<file path="config.mk">
export PLATFORM = asap7
export DESIGN_NAME = alu_arbiter
export DESIGN_NICKNAME = d
export VERILOG_FILES = /design/src/rtl/alu_arbiter.sv
export SDC_FILE = /design/constraint.sdc
export NUM_CORES = 1
export LEC_CHECK = 0
export ABC_AREA = 1
export BUFFER_PORTS_ARGS = -buffer_cell BUFx2_ASAP7_75t_R
export CELL_PAD_IN_SITES_DETAIL_PLACEMENT = 1
export CELL_PAD_IN_SITES_GLOBAL_PLACEMENT = 2
export CORE_UTILIZATION = 20
export CORNER = TC
export CTS_CLUSTER_DIAMETER = 40
export DETAILED_ROUTE_END_ITERATION = 8
export GPL_ROUTABILITY_DRIVEN = 0
export PLACE_DENSITY = 0.81
export REMOVE_ABC_BUFFERS = 1
export SKIP_CTS_REPAIR_TIMING = 1
export SLEW_MARGIN = 25
export SYNTH_ARGS = -nofsm -noshare
export SYNTH_HDL_FRONTEND = slang
export SYNTH_SLANG_ARGS = --single-unit
</file>
<file path="constraint.sdc">
# times in ps, capacitances in fF
create_clock -name CLK -period 340 [get_ports CLK]
set_input_delay 68 -clock CLK [delete_from_list [all_inputs] [get_ports CLK]]
set_output_delay 68 -clock CLK [all_outputs]
set_load 1 [all_outputs]
</file>
<file path="src/rtl/alu_arbiter.sv">
// Two-requester front end for a single shared ALU with a one-deep response slot
// and an architectural NZCV flag register.
// Optional feature: define ALU_ARB_ROUND_ROBIN_EN for round-robin arbitration
// (default build: requester 0 has fixed priority and no last-grant pointer).
module alu_arbiter #(
    parameter int WIDTH = 32
) (
    input  logic             CLK,
    input  logic             Reset,

    input  logic             Req0_Valid,
    output logic             Req0_Ready,
    input  logic [1:0]       Req0_Op,
    input  logic [WIDTH-1:0] Req0_A,
    input  logic [WIDTH-1:0] Req0_B,
    input  logic             Req0_S,

    input  logic             Req1_Valid,
    output logic             Req1_Ready,
    input  logic [1:0]       Req1_Op,
    input  logic [WIDTH-1:0] Req1_A,
    input  logic [WIDTH-1:0] Req1_B,
    input  logic             Req1_S,

    output logic [WIDTH-1:0] ALU_SrcA,
    output logic [WIDTH-1:0] ALU_SrcB,
    output logic [1:0]       ALU_Control,
    input  logic [WIDTH-1:0] ALU_Result,
    input  logic [3:0]       ALU_Flags,

    output logic             Rsp_Valid,
    input  logic             Rsp_Ready,
    output logic             Rsp_Id,
    output logic [WIDTH-1:0] Rsp_Result,
    output logic [3:0]       Rsp_Flags,

    output logic [3:0]       Flags_Q
);

    logic             rsp_valid_q, rsp_valid_d;
    logic             rsp_id_q, rsp_id_d;
    logic [WIDTH-1:0] rsp_result_q, rsp_result_d;
    logic [3:0]       rsp_flags_q, rsp_flags_d;
    logic [3:0]       flags_q, flags_d;

    logic             slot_free_s;
    logic             grant0_s;
    logic             grant1_s;
    logic             accept_s;
    logic             accept_s_flag_s;

`ifdef ALU_ARB_ROUND_ROBIN_EN
    // 1 means requester 1 was granted last, so requester 0 wins the next tie.
    logic             last_grant_q, last_grant_d;
`endif

    // Grant selection: combinational, gated by a free response slot and reset.
    always_comb begin
        slot_free_s = ~rsp_valid_q | Rsp_Ready;
        grant0_s    = 1'b0;
        grant1_s    = 1'b0;
        if (Reset || !slot_free_s) begin
            grant0_s = 1'b0;
            grant1_s = 1'b0;
        end else if (Req0_Valid && Req1_Valid) begin
`ifdef ALU_ARB_ROUND_ROBIN_EN
            if (last_grant_q) begin
                grant0_s = 1'b1;
            end else begin
                grant1_s = 1'b1;
            end
`else
            grant0_s = 1'b1;
`endif
        end else if (Req0_Valid) begin
            grant0_s = 1'b1;
        end else if (Req1_Valid) begin
            grant1_s = 1'b1;
        end else begin
            grant0_s = 1'b0;
            grant1_s = 1'b0;
        end
    end

    // Shared ALU operand/control mux driven from the granted requester.
    always_comb begin
        ALU_SrcA        = {WIDTH{1'b0}};
        ALU_SrcB        = {WIDTH{1'b0}};
        ALU_Control     = 2'b00;
        accept_s_flag_s = 1'b0;
        if (grant0_s) begin
            ALU_SrcA        = Req0_A;
            ALU_SrcB        = Req0_B;
            ALU_Control     = Req0_Op;
            accept_s_flag_s = Req0_S;
        end else if (grant1_s) begin
            ALU_SrcA        = Req1_A;
            ALU_SrcB        = Req1_B;
            ALU_Control     = Req1_Op;
            accept_s_flag_s = Req1_S;
        end else begin
            ALU_SrcA        = {WIDTH{1'b0}};
            ALU_SrcB        = {WIDTH{1'b0}};
            ALU_Control     = 2'b00;
            accept_s_flag_s = 1'b0;
        end
    end

    assign accept_s   = grant0_s | grant1_s;
    assign Req0_Ready = grant0_s;
    assign Req1_Ready = grant1_s;

    // Response slot and flag register next state; an accept wins over a drain.
    always_comb begin
        rsp_valid_d  = rsp_valid_q;
        rsp_id_d     = rsp_id_q;
        rsp_result_d = rsp_result_q;
        rsp_flags_d  = rsp_flags_q;
        flags_d      = flags_q;
        if (accept_s) begin
            rsp_valid_d  = 1'b1;
            rsp_id_d     = grant1_s;
            rsp_result_d = ALU_Result;
            rsp_flags_d  = ALU_Flags;
            if (accept_s_flag_s) begin
                flags_d = ALU_Flags;
            end else begin
                flags_d = flags_q;
            end
        end else if (rsp_valid_q && Rsp_Ready) begin
            rsp_valid_d = 1'b0;
        end else begin
            rsp_valid_d = rsp_valid_q;
        end
    end

`ifdef ALU_ARB_ROUND_ROBIN_EN
    // Last-grant pointer moves only when an operation is accepted.
    always_comb begin
        if (accept_s) begin
            last_grant_d = grant1_s;
        end else begin
            last_grant_d = last_grant_q;
        end
    end

    // Last-grant pointer register; reset favours requester 0.
    always_ff @(posedge CLK) begin
        if (Reset) begin
            last_grant_q <= 1'b1;
        end else begin
            last_grant_q <= last_grant_d;
        end
    end
`endif

    // Response slot and flag state registers with synchronous reset.
    always_ff @(posedge CLK) begin
        if (Reset) begin
            rsp_valid_q  <= 1'b0;
            rsp_id_q     <= 1'b0;
            rsp_result_q <= {WIDTH{1'b0}};
            rsp_flags_q  <= 4'b0000;
            flags_q      <= 4'b0000;
        end else begin
            rsp_valid_q  <= rsp_valid_d;
            rsp_id_q     <= rsp_id_d;
            rsp_result_q <= rsp_result_d;
            rsp_flags_q  <= rsp_flags_d;
            flags_q      <= flags_d;
        end
    end

    assign Rsp_Valid  = rsp_valid_q;
    assign Rsp_Id     = rsp_id_q;
    assign Rsp_Result = rsp_result_q;
    assign Rsp_Flags  = rsp_flags_q;
    assign Flags_Q    = flags_q;

endmodule

</file>
[Word-level counts from Yosys, hierarchy flattened]
Cells that the tools add are included.
Storage, ports and cells
  logic and storage cells: 31
  register bits after elaboration: 42
  output and inout bits: 110
Cells by class
  bitwise logic cells: 3
  muxes and demuxes: 17
  reduce and logical (&&, ||, !) cells: 6
Operator list (count)
  32-bit two-way mux: 4
  1-bit two-way mux: 11
  2-bit two-way mux: 2
  1-bit logical AND: 2
  1-bit bitwise OR: 2
  2-bit AND reduction: 1
  2-bit nonzero test: 1
  1-bit logical NOT: 1
  1-bit logical OR: 1
  1-bit NOT: 1

[Longest topological paths before layout]
Gate-level depths: netlist of run 1.
  depth in word-level cells: 8
  mapped depth: 8
  mapped depth without buffers: 6

[Worst setup path before layout of run 1]
OpenSTA, ideal clock, no wires.
  path kind: input to output
  start: input Reset
  end: output ALU_SrcA[10]
  data required time: 272.0 ps
  data arrival time: 222.2 ps
  cell stages on the path: 7
  buffers on the path: 3
  slack: 49.8 ps
  cells stage by stage: BUFx6f INVx2 OAI21x1 NOR2x1 BUFx6f BUFx6f AO32x1
On the way
  cells in the longest elaborated chain, start to end: 4
  elaborated cells between the ends (all ways): 5
  classes of those cells: mux (4); reduce/logical (1)
Ends and longest elaborated chain
  from (decl): line 9  | input logic Reset,
  1-bit logical OR (*): line 62  | if (Reset || !slot_free_s) begin
  1-bit two-way mux: line 62
  32-bit two-way mux: line 96  | end else if (grant1_s) begin
  32-bit two-way mux (*): line 91  | if (grant0_s) begin
  to (decl): line 25  | output logic [WIDTH-1:0] ALU_SrcA,
Every way passes the cells marked *; elsewhere a longest branch is shown, timed or not.

[Worst setup path in the final report of run 1]
  start: register rsp_valid_q, in the netlist Rsp_Valid
  end: output ALU_SrcB[25]
On the way
  cells in the longest elaborated chain, start to end: 7
  elaborated cells between the ends (all ways): 8
  classes of those cells: mux (4); bitwise (2); reduce/logical (2)
Ends and longest elaborated chain
  from (decl): line 40  | logic rsp_valid_q, rsp_valid_d;
  from (signal assigned): line 166  | rsp_valid_q <= rsp_valid_d;
  1-bit NOT (*): line 59  | slot_free_s = ~rsp_valid_q | Rsp_Ready;
  1-bit bitwise OR (*): line 59
  1-bit logical NOT (*): line 62
  1-bit logical OR (*): line 62
  1-bit two-way mux: line 62
  32-bit two-way mux: line 96
  32-bit two-way mux (*): line 91
  to (decl): line 26  | output logic [WIDTH-1:0] ALU_SrcB,
Marked as above.

==> results.md, run 1 <==
* Non-filler cells, final at 658
* Die span in y at 15.7 µm
* Relative slew slack at 36.9%
* Critical path required time at 272 ps
* Net switching share of the total power at 31.6%
* Critical Path End Type: primary output
* Routed wire per std cell at 2.45 µm
* Combinational power share at a little over a third
* M2 WL at 505 µm
* Port Buffers at approximately 280
* M3 WL at between 600 and 700 µm
* Status: finished, final reports clean
* Vias at ~4,300
* First-pass GRT wire length at ~2.3 mm
* Final nets at 732
* Cells after DPL at 648
* P_int at 0.000270 W
* Final worst path period need at about 330 ps
* H-tree levels at 2
* # fillers at approximately 1,200
* GRT Resource Usage Total at between 7 and 8%
* IO Pins at 285
* Worst Slack Setup Final at 10.3 ps
* Total Die Area at 246 µm²
* TritonCTS clock tree: done
* M4 WL at 252 µm
* Synth warn at 1
* Post-synthesis sequential area ratio at around a third
* Seq pwr share at 42.5%
* Pwr Total at 0.000394 W
* Total CTS buffers at 5
* Hold WC Path Type: input port to flop
* RSZ-0062 raised after global routing: yes
* Leak at around 50 nW
* DP Area at 58.4 µm²
* Post-Place Setup Slack at 25.1 ps
* Arrival time at the worst endpoint at 262 ps
* Worst skew pair latency at 56 ps
* Area leader, netlist: DFFHQNx1
* Endpoints failing setup at 0
* Maxcap violations at 0
* CTS root buf: BUFx4
* Die Wd at 15.7 µm
* Share of post-route cells with drive strength above 1 at 55.2%
* Clock sink total at 42
* Net Switching at approximately 0.00012 W
* Final ANT Viol Nets at 0
* Final core utilization at about a third
* Top cell type's share of synthesized area at 32.7%
* Setup CP Type: flop to primary output
* Final max-slew violation count at 0
* Worst R2R Setup Slack at 94 ps
* Post-route DRC at 0
* Highest ir drop seen on vdd at 2.18 mV
* Iter 0 DRT Violations at 86
* Clock tree buffer depth at 2
* Area growth, synth to finish at 59.3%
* Power per Cell Area at 6610 mW/mm²
* Post-Route WL at 1.61 mm
* Worst path slowest cell: DFFHQNx1
* Yosys cell types at 15
* Crit path largest cell delay at about 61 ps
* Setup Skew at 2.10 ps
* Pre-Repair DR Iteration Count at 4
* CP Cell Sequence: OAI21x1 > NOR2x2 > BUFx6f > AO32x1 > BUFx2
* Initial Utilization at 20.4%
* Buf/Inv on CP at 2
* Clock slew at reported path FFs at 27 ps
* Synth top area cells: DFFHQNx1, AO32x1, AOI21x1
* Antenna cells at 0
* Max Fclk at 3030 MHz
* Core Region at 184 µm²
* Via density at 6.53
* FP Rows at 50
* Hold Vio Cnt, Final at 0
* Synthesized area per cell at 0.130 µm²
* Largest net degree at the start of global routing at between 60 and 70
* Fin area at about 60 µm²
* Period Utilization, post-route at 97.0%
* Cell Area, Synth at 37.4 µm²
* DPL Wire Length at 1.34 mm
* Crit-path max FO at 34
* Yosys reg bits at 42
* Overflow after GRT at 0
* Worst Tran Pin Value at between 200 and 250 ps
* CP Launch Type: flop
* Clock Power Share at 22.3%
* Family with the most delay on the worst path: compound AO/OA/AOI/OAI gates
* Cells after Synth at 288
* Vias in the first global route at 4,286
## cells in the final DEF (no fill, tap or decap), drive strengths merged
| cell | synthesis | final |
|---|---|---|
| NAND3 | 5 | 5 |
| AO32 | 66 | 66 |
| OAI21 | 41 | 41 |
| INV | 48 | 49 |
| NOR3 | 2 | 2 |
| AOI21 | 42 | 42 |
| AO21 | 2 | 2 |
| BUF | 34 | 303 |
| NOR2 | 3 | 3 |
| NAND2 | 3 | 3 |
| DFFHQN | 42 | 42 |
## stage by stage
step	hold WS [ps]	TNS (ps)
floorplan	51.6	-18783
global placement	52.6	0
detailed placement	53.2	0
CTS	28.4	-13.3
global route	26.5	-22.0
finish	28.9	0
## worst reg2reg max path, delay by kind of cell (launching register included)
kind,cells,stage delay (ps)
compound gates,4,104
flops,1,61
buf+inv,2,69
## layout make-up
| cell class | instances | area (µm²) | area share, % |
|---|---|---|---|
| well taps | 100 | 2.92 | 4.89 |
| repair buffers | 296 | 22.2 | 37.3 |
| clock buffers | 7 | 0.700 | 1.17 |
| inverters | 48 | 2.13 | 3.57 |
| multi-input cells | 164 | 19.3 | 32.3 |
| clock inverters | 1 | 0.117 | 0.196 |
| flip-flops and latches | 42 | 12.2 | 20.5 |
## power groups by stage
stage	registers, W	clock network (W)	logic [W]
floorplan	0.000173	0	0.0000623
global placement	0.000173	0	0.000136
detailed placement	0.000174	0	0.000138
CTS	0.000168	0.0000903	0.000138
global route	0.000168	0.0000947	0.000147
finish	0.000168	0.0000879	0.000139
## synthesized netlist by cell type
cell type / n
BUFx12f: 4
BUFx3: 3
INVx2: 2
NAND3x1: 5
AO32x1: 66
NAND2x1: 3
NOR3x1: 2
AOI21x1: 42
BUFx6f: 8
DFFHQNx1: 42
BUFx2: 19
AO21x1: 2
OAI21x1: 41
NOR2x1: 3
INVx1: 46
## flip-flops by register name (all words and copies together), names as in the netlist
signal and count:
Flags_Q 4, Rsp_Flags 4, Rsp_Id 1, Rsp_Result 32, Rsp_Valid 1
## metal layers
layer | track usage [%] | part of all wire [%] | vias up
M1 | - | - | 1609
M2 | 14.2 | 31 | 2101
M3 | 13.2 | 41 | 398
M4 | 4.89 | 16 | 191
M5 | 4.55 | 12 | 0
M6 | 0 | 0 | 0
M7 | 0 | 0 | -
## kinds of logic after synthesis
family	after synthesis	synth area share, %
buffers and inverters	82	16.0
AOI/OAI and AO/OA	151	46.9
DFF	42	32.7
and+or+nand+nor	13	4.40
## final timing paths
check / from / endpoint / depth (start not counted)
worst max-delay path: Rsp_Valid$_SDFFE_PP0P_ / ALU_SrcB[25] / 5
worst max register to register: Rsp_Valid$_SDFFE_PP0P_ / Rsp_Result[9]$_SDFFE_PP0P_ / 6
worst min-delay path: ALU_Result[22] / Rsp_Result[22]$_SDFFE_PP0P_ / 3
worst min register to register: Rsp_Result[23]$_SDFFE_PP0P_ / Rsp_Result[23]$_SDFFE_PP0P_ / 1
Note: power is estimated with default switching activity, not from simulation.
==> run 2: changes to the inputs <==
--- a/config.mk
+++ b/config.mk
@@ -9,6 +9,7 @@
 export BUFFER_PORTS_ARGS = -buffer_cell BUFx2_ASAP7_75t_R
 export CELL_PAD_IN_SITES_DETAIL_PLACEMENT = 1
 export CELL_PAD_IN_SITES_GLOBAL_PLACEMENT = 2
+export CORE_ASPECT_RATIO = 0.7
 export CORE_UTILIZATION = 20
 export CORNER = TC
 export CTS_CLUSTER_DIAMETER = 40
==> run 2 against run 1 <==
Global-route usage fell by 0.35 points; wire length fell by 2.0%; cell area rose by 0.78%; sequential power barely moved; hold slack improved by 0.095 ps; count of clock-buffer cells in the layout did not move; combinational power barely moved; non-clock buffer count rose by 4; largest power group unchanged; worst setup slack got worse by 9.9 ps.
==> results.md, run 2 (synthesized netlist as in run 1, its figures left out) <==
* Period Utilization, post-route at ~100%
* Max Fclk at approximately 3000 MHz
* Final worst path period need at 340 ps
* Final max-slew violation count at 0
* Family with the most delay on the worst path: buffers and inverters
* First-pass GRT wire length at between 2 and 2.5 mm
* Worst path slowest cell: AO32x1
* Power per Cell Area at 6990 mW/mm²
* GRT Resource Usage Total at approximately 7.1%
* Core Region at about 180 µm²
* Fin Setup TNS at 0 ps
* Total Die Area at 247 µm²
* Net Switching at 0.000125 W
* Worst hold endpoint: Rsp_Result[16]$_SDFFE_PP0P_
* Vias in the first global route at 4,446
* Final ANT Viol Nets at 0
* TritonCTS clock tree: done
* Status: finished, final reports clean
* Worst R2R Path Depth at 6
* Antenna cells at 0
* Buf/Inv on CP at 5
* Crit path largest cell delay at 51 ps
* Hold Path Depth at 3
* Seq pwr share at 39.9%
* Clock sink total at 42
* Leak at 51.8 nW
* Critical Path End Type: primary output
* Crit-path max FO at between 60 and 70
* H-tree levels at 2
* Die Wd at 18.4 µm
* Cells after DPL at 634
* Max FFs per register at 32
* Clock slew at reported path FFs at 27 ps
* CP Cell Sequence: BUFx2 > INVx1 > NAND2x1 > INVx1 > BUFx6f > AO32x1 > BUFx3
* Via density at 6.69
* Endpoints failing setup at 0
* Non-filler cells, final at roughly 650
* Hold WC Path Type: input port to flop
* Worst R2R Setup Slack at 93 ps
* Share of post-route cells with drive strength above 1 at between 50% and 60%
* Setup CP Type: input port to primary output
* Setup Skew at 2.00 ps
* Post-route DRC at 0
* Highest ir drop seen on vdd at approximately 3.0 mV
* Net switching share of the total power at 29.8%
* Largest net degree at the start of global routing at 69
* FP Rows at 42
* Port Buffers at 284
* Most frequent cells in the layout: BUFx2, AO32x1, INVx1
* Hold Vio Cnt, Final at 0
* Critical path required time at 272 ps
* Total CTS buffers at 5
* Worst r2r dst: Rsp_Result[3]$_SDFFE_PP0P_
* Most used cell along the critical path: INVx1
* HP Start: ALU_Result[16]
* Arrival time at the worst endpoint at 272 ps
* Overflow after GRT at 0
* Initial Utilization at 20.2%
* Clock Power Share at a little over a quarter
* CTS root buf: BUFx4
* Pre-Repair DR Iteration Count at 4
* Worst Tran Pin Value at about 210 ps
* Die span in y at 13.4 µm
* Maxcap violations at 0
* # fillers at between 1,000 and 1,500
* P_int at 0.000295 W
* Worst path depth at 7
* Reg2Reg Launch Point: Rsp_Valid$_SDFFE_PP0P_
* IO Pins at 285
* Final nets at about 740
* Combinational power share at 33.7%
* Clock tree buffer depth at 2
* Most common cell after layout, fill and taps aside: BUFx2
* Post-Route WL at around 1.6 mm
* DPL Wire Length at 1.32 mm
* RSZ-0062 raised after global routing: yes
* Worst skew pair latency at approximately 56 ps
* Area growth, synth to finish at 60.5%
* Vias at between 4,000 and 5,000
* Relative slew slack at 34.7%
* Routed wire per std cell at 2.45 µm
* CP Launch Type: input port
* Iter 0 DRT Violations at 146
[run 2: cell count changes in the layout (fill, tap and decap cells not counted), sizes merged]
cell / delta
BUF: +4
[run 2: metal layers]
layer | global-route usage (%) | up-vias | part of all wire, % | wire (µm)
M4 | 4.10 | 243 | 11 | 174
M7 | 0 | - | 0 | 0
M1 | - | 1617 | - | -
M6 | 0 | 0 | 0 | 0
M3 | 12.1 | 364 | 41 | 649
M5 | 5.30 | 0 | 14 | 229
M2 | 13.8 | 2095 | 33 | 526
[run 2: power groups by stage]
stage               combinational (W)  sequential [W]  clock (W)
detailed placement           0.000138        0.000174          0
global route                 0.000149        0.000169   0.000117
global placement             0.000137        0.000174          0
finish                       0.000141        0.000168   0.000111
floorplan                   0.0000623        0.000173          0
CTS                          0.000139        0.000168   0.000113
[run 2: layout make-up]
| cell class | count | area [µm²] | share of cell area [%] |
|---|---|---|---|
| Clock buffer | 7 | 1.02 | 1.70 |
| Inverter | 48 | 2.13 | 3.54 |
| Timing Repair Buffer | 300 | 22.9 | 38.1 |
| Sequential cell | 42 | 12.2 | 20.4 |
| Clock inverter | 1 | 0.0729 | 0.121 |
| Multi-Input combinational cell | 164 | 19.3 | 32.1 |
| Tap cell | 84 | 2.45 | 4.08 |
[run 2: how the worst max path moves through the flow]
stage / start / endpoint / slack [ps]
floorplan: Reset / Rsp_Flags[0]$_SDFFE_PP0P_ / -247
global placement: Req0_Valid / ALU_SrcB[1] / 24
detailed placement: Req0_Valid / ALU_SrcB[19] / 17
CTS: Rsp_Valid$_SDFFE_PP0P_ / ALU_SrcB[19] / -6
global route: Rsp_Valid$_SDFFE_PP0P_ / ALU_SrcA[0] / -5
finish: Req0_Valid / ALU_SrcB[22] / 0.4
[run 2: per-stage QoR]
step,utilization (%),setup slack [ps],instance area (µm²),power (W),hold WS [ps]
finish,32.5,0.424,60.1,0.000420,29.0
global route,32.5,-5.19,60.1,0.000435,26.7
CTS,32.0,-6.04,59.2,0.000420,28.7
detailed placement,31.4,17.4,58.1,0.000312,53.3
global placement,31.4,23.8,58.1,0.000311,52.8
floorplan,-,-247,33.6,0.000235,51.6
[run 2: worst register-to-register path, stage by stage, from the launching register on]
cell and delay [ps]:
DFFHQNx1 62, OAI21x1 26, BUFx3 30, AO21x2 29, BUFx3 49, OAI21x1 23, AOI21x1 18
==> run 3: changes to the inputs <==
--- a/config.mk
+++ b/config.mk
@@ -15,6 +15,7 @@
 export CTS_CLUSTER_DIAMETER = 40
 export DETAILED_ROUTE_END_ITERATION = 8
 export GPL_ROUTABILITY_DRIVEN = 0
+export GPL_TIMING_DRIVEN = 0
 export PLACE_DENSITY = 0.81
 export REMOVE_ABC_BUFFERS = 1
 export SKIP_CTS_REPAIR_TIMING = 1
==> run 3 against run 2 <==
The flow now finishes with violations (setup timing); sequential power about the same; final cell count is 3.7% higher; flip-flop and latch count unchanged; first-iteration DRC count is 13% lower; clock skew grew 1.1 ps; largest power group unchanged.
==> results.md, run 3 (synthesized netlist as in run 1, its figures left out) <==
* Status: finished with violations
* Failing checks: setup timing
* Non-filler cells, final at 670
* Power per Cell Area at 6510 mW/mm²
* Hold Vio Cnt, Final at 0
* Port Buffers at 284
* Largest net degree at the start of global routing at 38
* Clock slew at reported path FFs at 26 ps
* Via density at 6.80
* Worst Tran Pin Value at 60.9 ps
* Reg area at 12.2 µm²
* Antenna cells at 0
* Clock sink total at 42
* Hold Path Depth at 3
* GRT Resource Usage Total at 7.00%
* Multi-input logic area at 19.3 µm²
* Area growth, synth to finish at 72.9%
* Worst R2R Path Depth at 7
* CP Launch Type: flop
* Worst skew pair latency at approximately 57 ps
* Iter 0 DRT Violations at 127
* Hold WC Path Type: input port to flop
* Critical Path End Type: primary output
* CTS root buf: BUFx4
* Vias in the first global route at 4,427
* Die span in y at 13.4 µm
* Total CTS buffers at 5
* Critical path required time at roughly 270 ps
* Routed wire per std cell at around 2.4 µm
* Overflow after GRT at 0
* Share of post-route cells with drive strength above 1 at 57.8%
* Core Region at 185 µm²
* Arrival time at the worst endpoint at 289 ps
* Max FFs per register at 32
* Vias at about 4,600
* IO Pins at 285
* Relative slew slack at 81.0%
* Final worst path period need at about 360 ps
* Initial Utilization at 20.2%
* Total Die Area at 247 µm²
* Pre-Repair DR Iteration Count at 3
* Maxcap violations at 0
* First-pass GRT wire length at 2.23 mm
* Max Fclk at 2800 MHz
* Crit-path max FO at 6
* Endpoints failing setup at 39
* Leak at 60.1 nW
* Die Wd at 18.4 µm
* DPL Wire Length at 1.32 mm
* Final nets at 760
* # fillers at 1,157
* Worst R2R Setup Slack at 82 ps
* Setup CP Type: flop to primary output
* Setup Skew at 3.06 ps
* Fin Setup TNS at -460 ps
* Most common cell after layout, fill and taps aside: BUFx2
* Post-Route WL at 1.60 mm
* Final ANT Viol Nets at 0
* Clock tree buffer depth at 2
* Period Utilization, post-route at 105%
* H-tree levels at 2
* Highest ir drop seen on vdd at 2.12 mV
* HP Start: ALU_Result[18]
* Reg2Reg Launch Point: Rsp_Valid$_SDFFE_PP0P_
* Final max-slew violation count at 0
* RSZ-0062 raised after global routing: yes
* Worst hold endpoint: Rsp_Result[18]$_SDFFE_PP0P_
* Most frequent cells in the layout: BUFx2, AO32x1, BUFx3
* Worst Slack Setup Final at -16.6 ps
* TritonCTS clock tree: done
* Final core utilization at 35.0%
* Worst r2r dst: Rsp_Result[9]$_SDFFE_PP0P_
* FP Rows at 42
* Post-route DRC at 0
* Cells after DPL at 635
run 3: cell types whose count changed in the layout (fill, tap and decap cells not counted), moves of 2 or more:
cell / previous run / this run
BUFx4f: 1 / 3
BUFx6f: 2 / 9
BUFx3: 21 / 49
BUFx12f: 2 / 7
INVx1: 46 / 44
BUFx2: 273 / 253
BUFx16f: 0 / 5
run 3: per-stage QoR:
stage | hold WS, ps | worst slack [ps] | total power (W) | instance area, µm²
final | 28.7 | -16.6 | 0.000421 | 64.7
after CTS | 27.3 | -118 | 0.000408 | 60.6
after global placement | 52.6 | -370 | 0.000310 | 56.7
after detailed placement | 53.0 | -117 | 0.000319 | 59.8
after global routing | 25.5 | -28.6 | 0.000437 | 64.7
after floorplan | 51.6 | -247 | 0.000235 | 33.6
run 3: worst max path at each step:
stage | from | endpoint | slack (ps) | cells past startpoint
final | Rsp_Valid$_SDFFE_PP0P_ | ALU_SrcA[29] | -17 | 7
after global routing | Rsp_Valid$_SDFFE_PP0P_ | ALU_SrcA[29] | -29 | 7
after CTS | Reset | ALU_SrcA[29] | -118 | 9
after detailed placement | Reset | ALU_SrcA[29] | -117 | 9
after global placement | Reset | Rsp_Result[25]$_SDFFE_PP0P_ | -370 | 6
after floorplan | Reset | Rsp_Flags[0]$_SDFFE_PP0P_ | -247 | 5
run 3: area by class of cell:
type | count | share of cell area (%)
Timing Repair Buffer | 324 | 42.6
Multi-Input combinational cell | 164 | 29.9
Sequential cell | 42 | 18.9
Tap cell | 84 | 3.78
Inverter | 48 | 3.47
Clock buffer | 8 | 1.33
run 3: critical path, stage by stage (launching register included):
cell and delay (ps):
DFFHQNx1 59, OAI21x1 30, NOR2x2 23, BUFx6f 25, BUFx12f 20, BUFx12f 18, AO32x1 32, BUFx3 20
run 3: report_power, final:
part | switching, W | internal [W] | leakage (nW)
clock | 0.0000490 | 0.0000428 | 1.01
sequential | 0.00000803 | 0.000160 | 9.47
combinational | 0.0000706 | 0.0000911 | 49.6
total | 0.000128 | 0.000293 | 60.1
run 3: layer usage:
metal  routed length, µm  share of wire, %  track usage (%)  vias up
M6                     0                 0                0        0
M4                   172                11             3.90      265
M3                   632                40             11.7      401
M2                   552                35             13.7     2223
M1                     -                 -                -     1665
M5                   243                15             5.68        0
M7                     0                 0                0        -
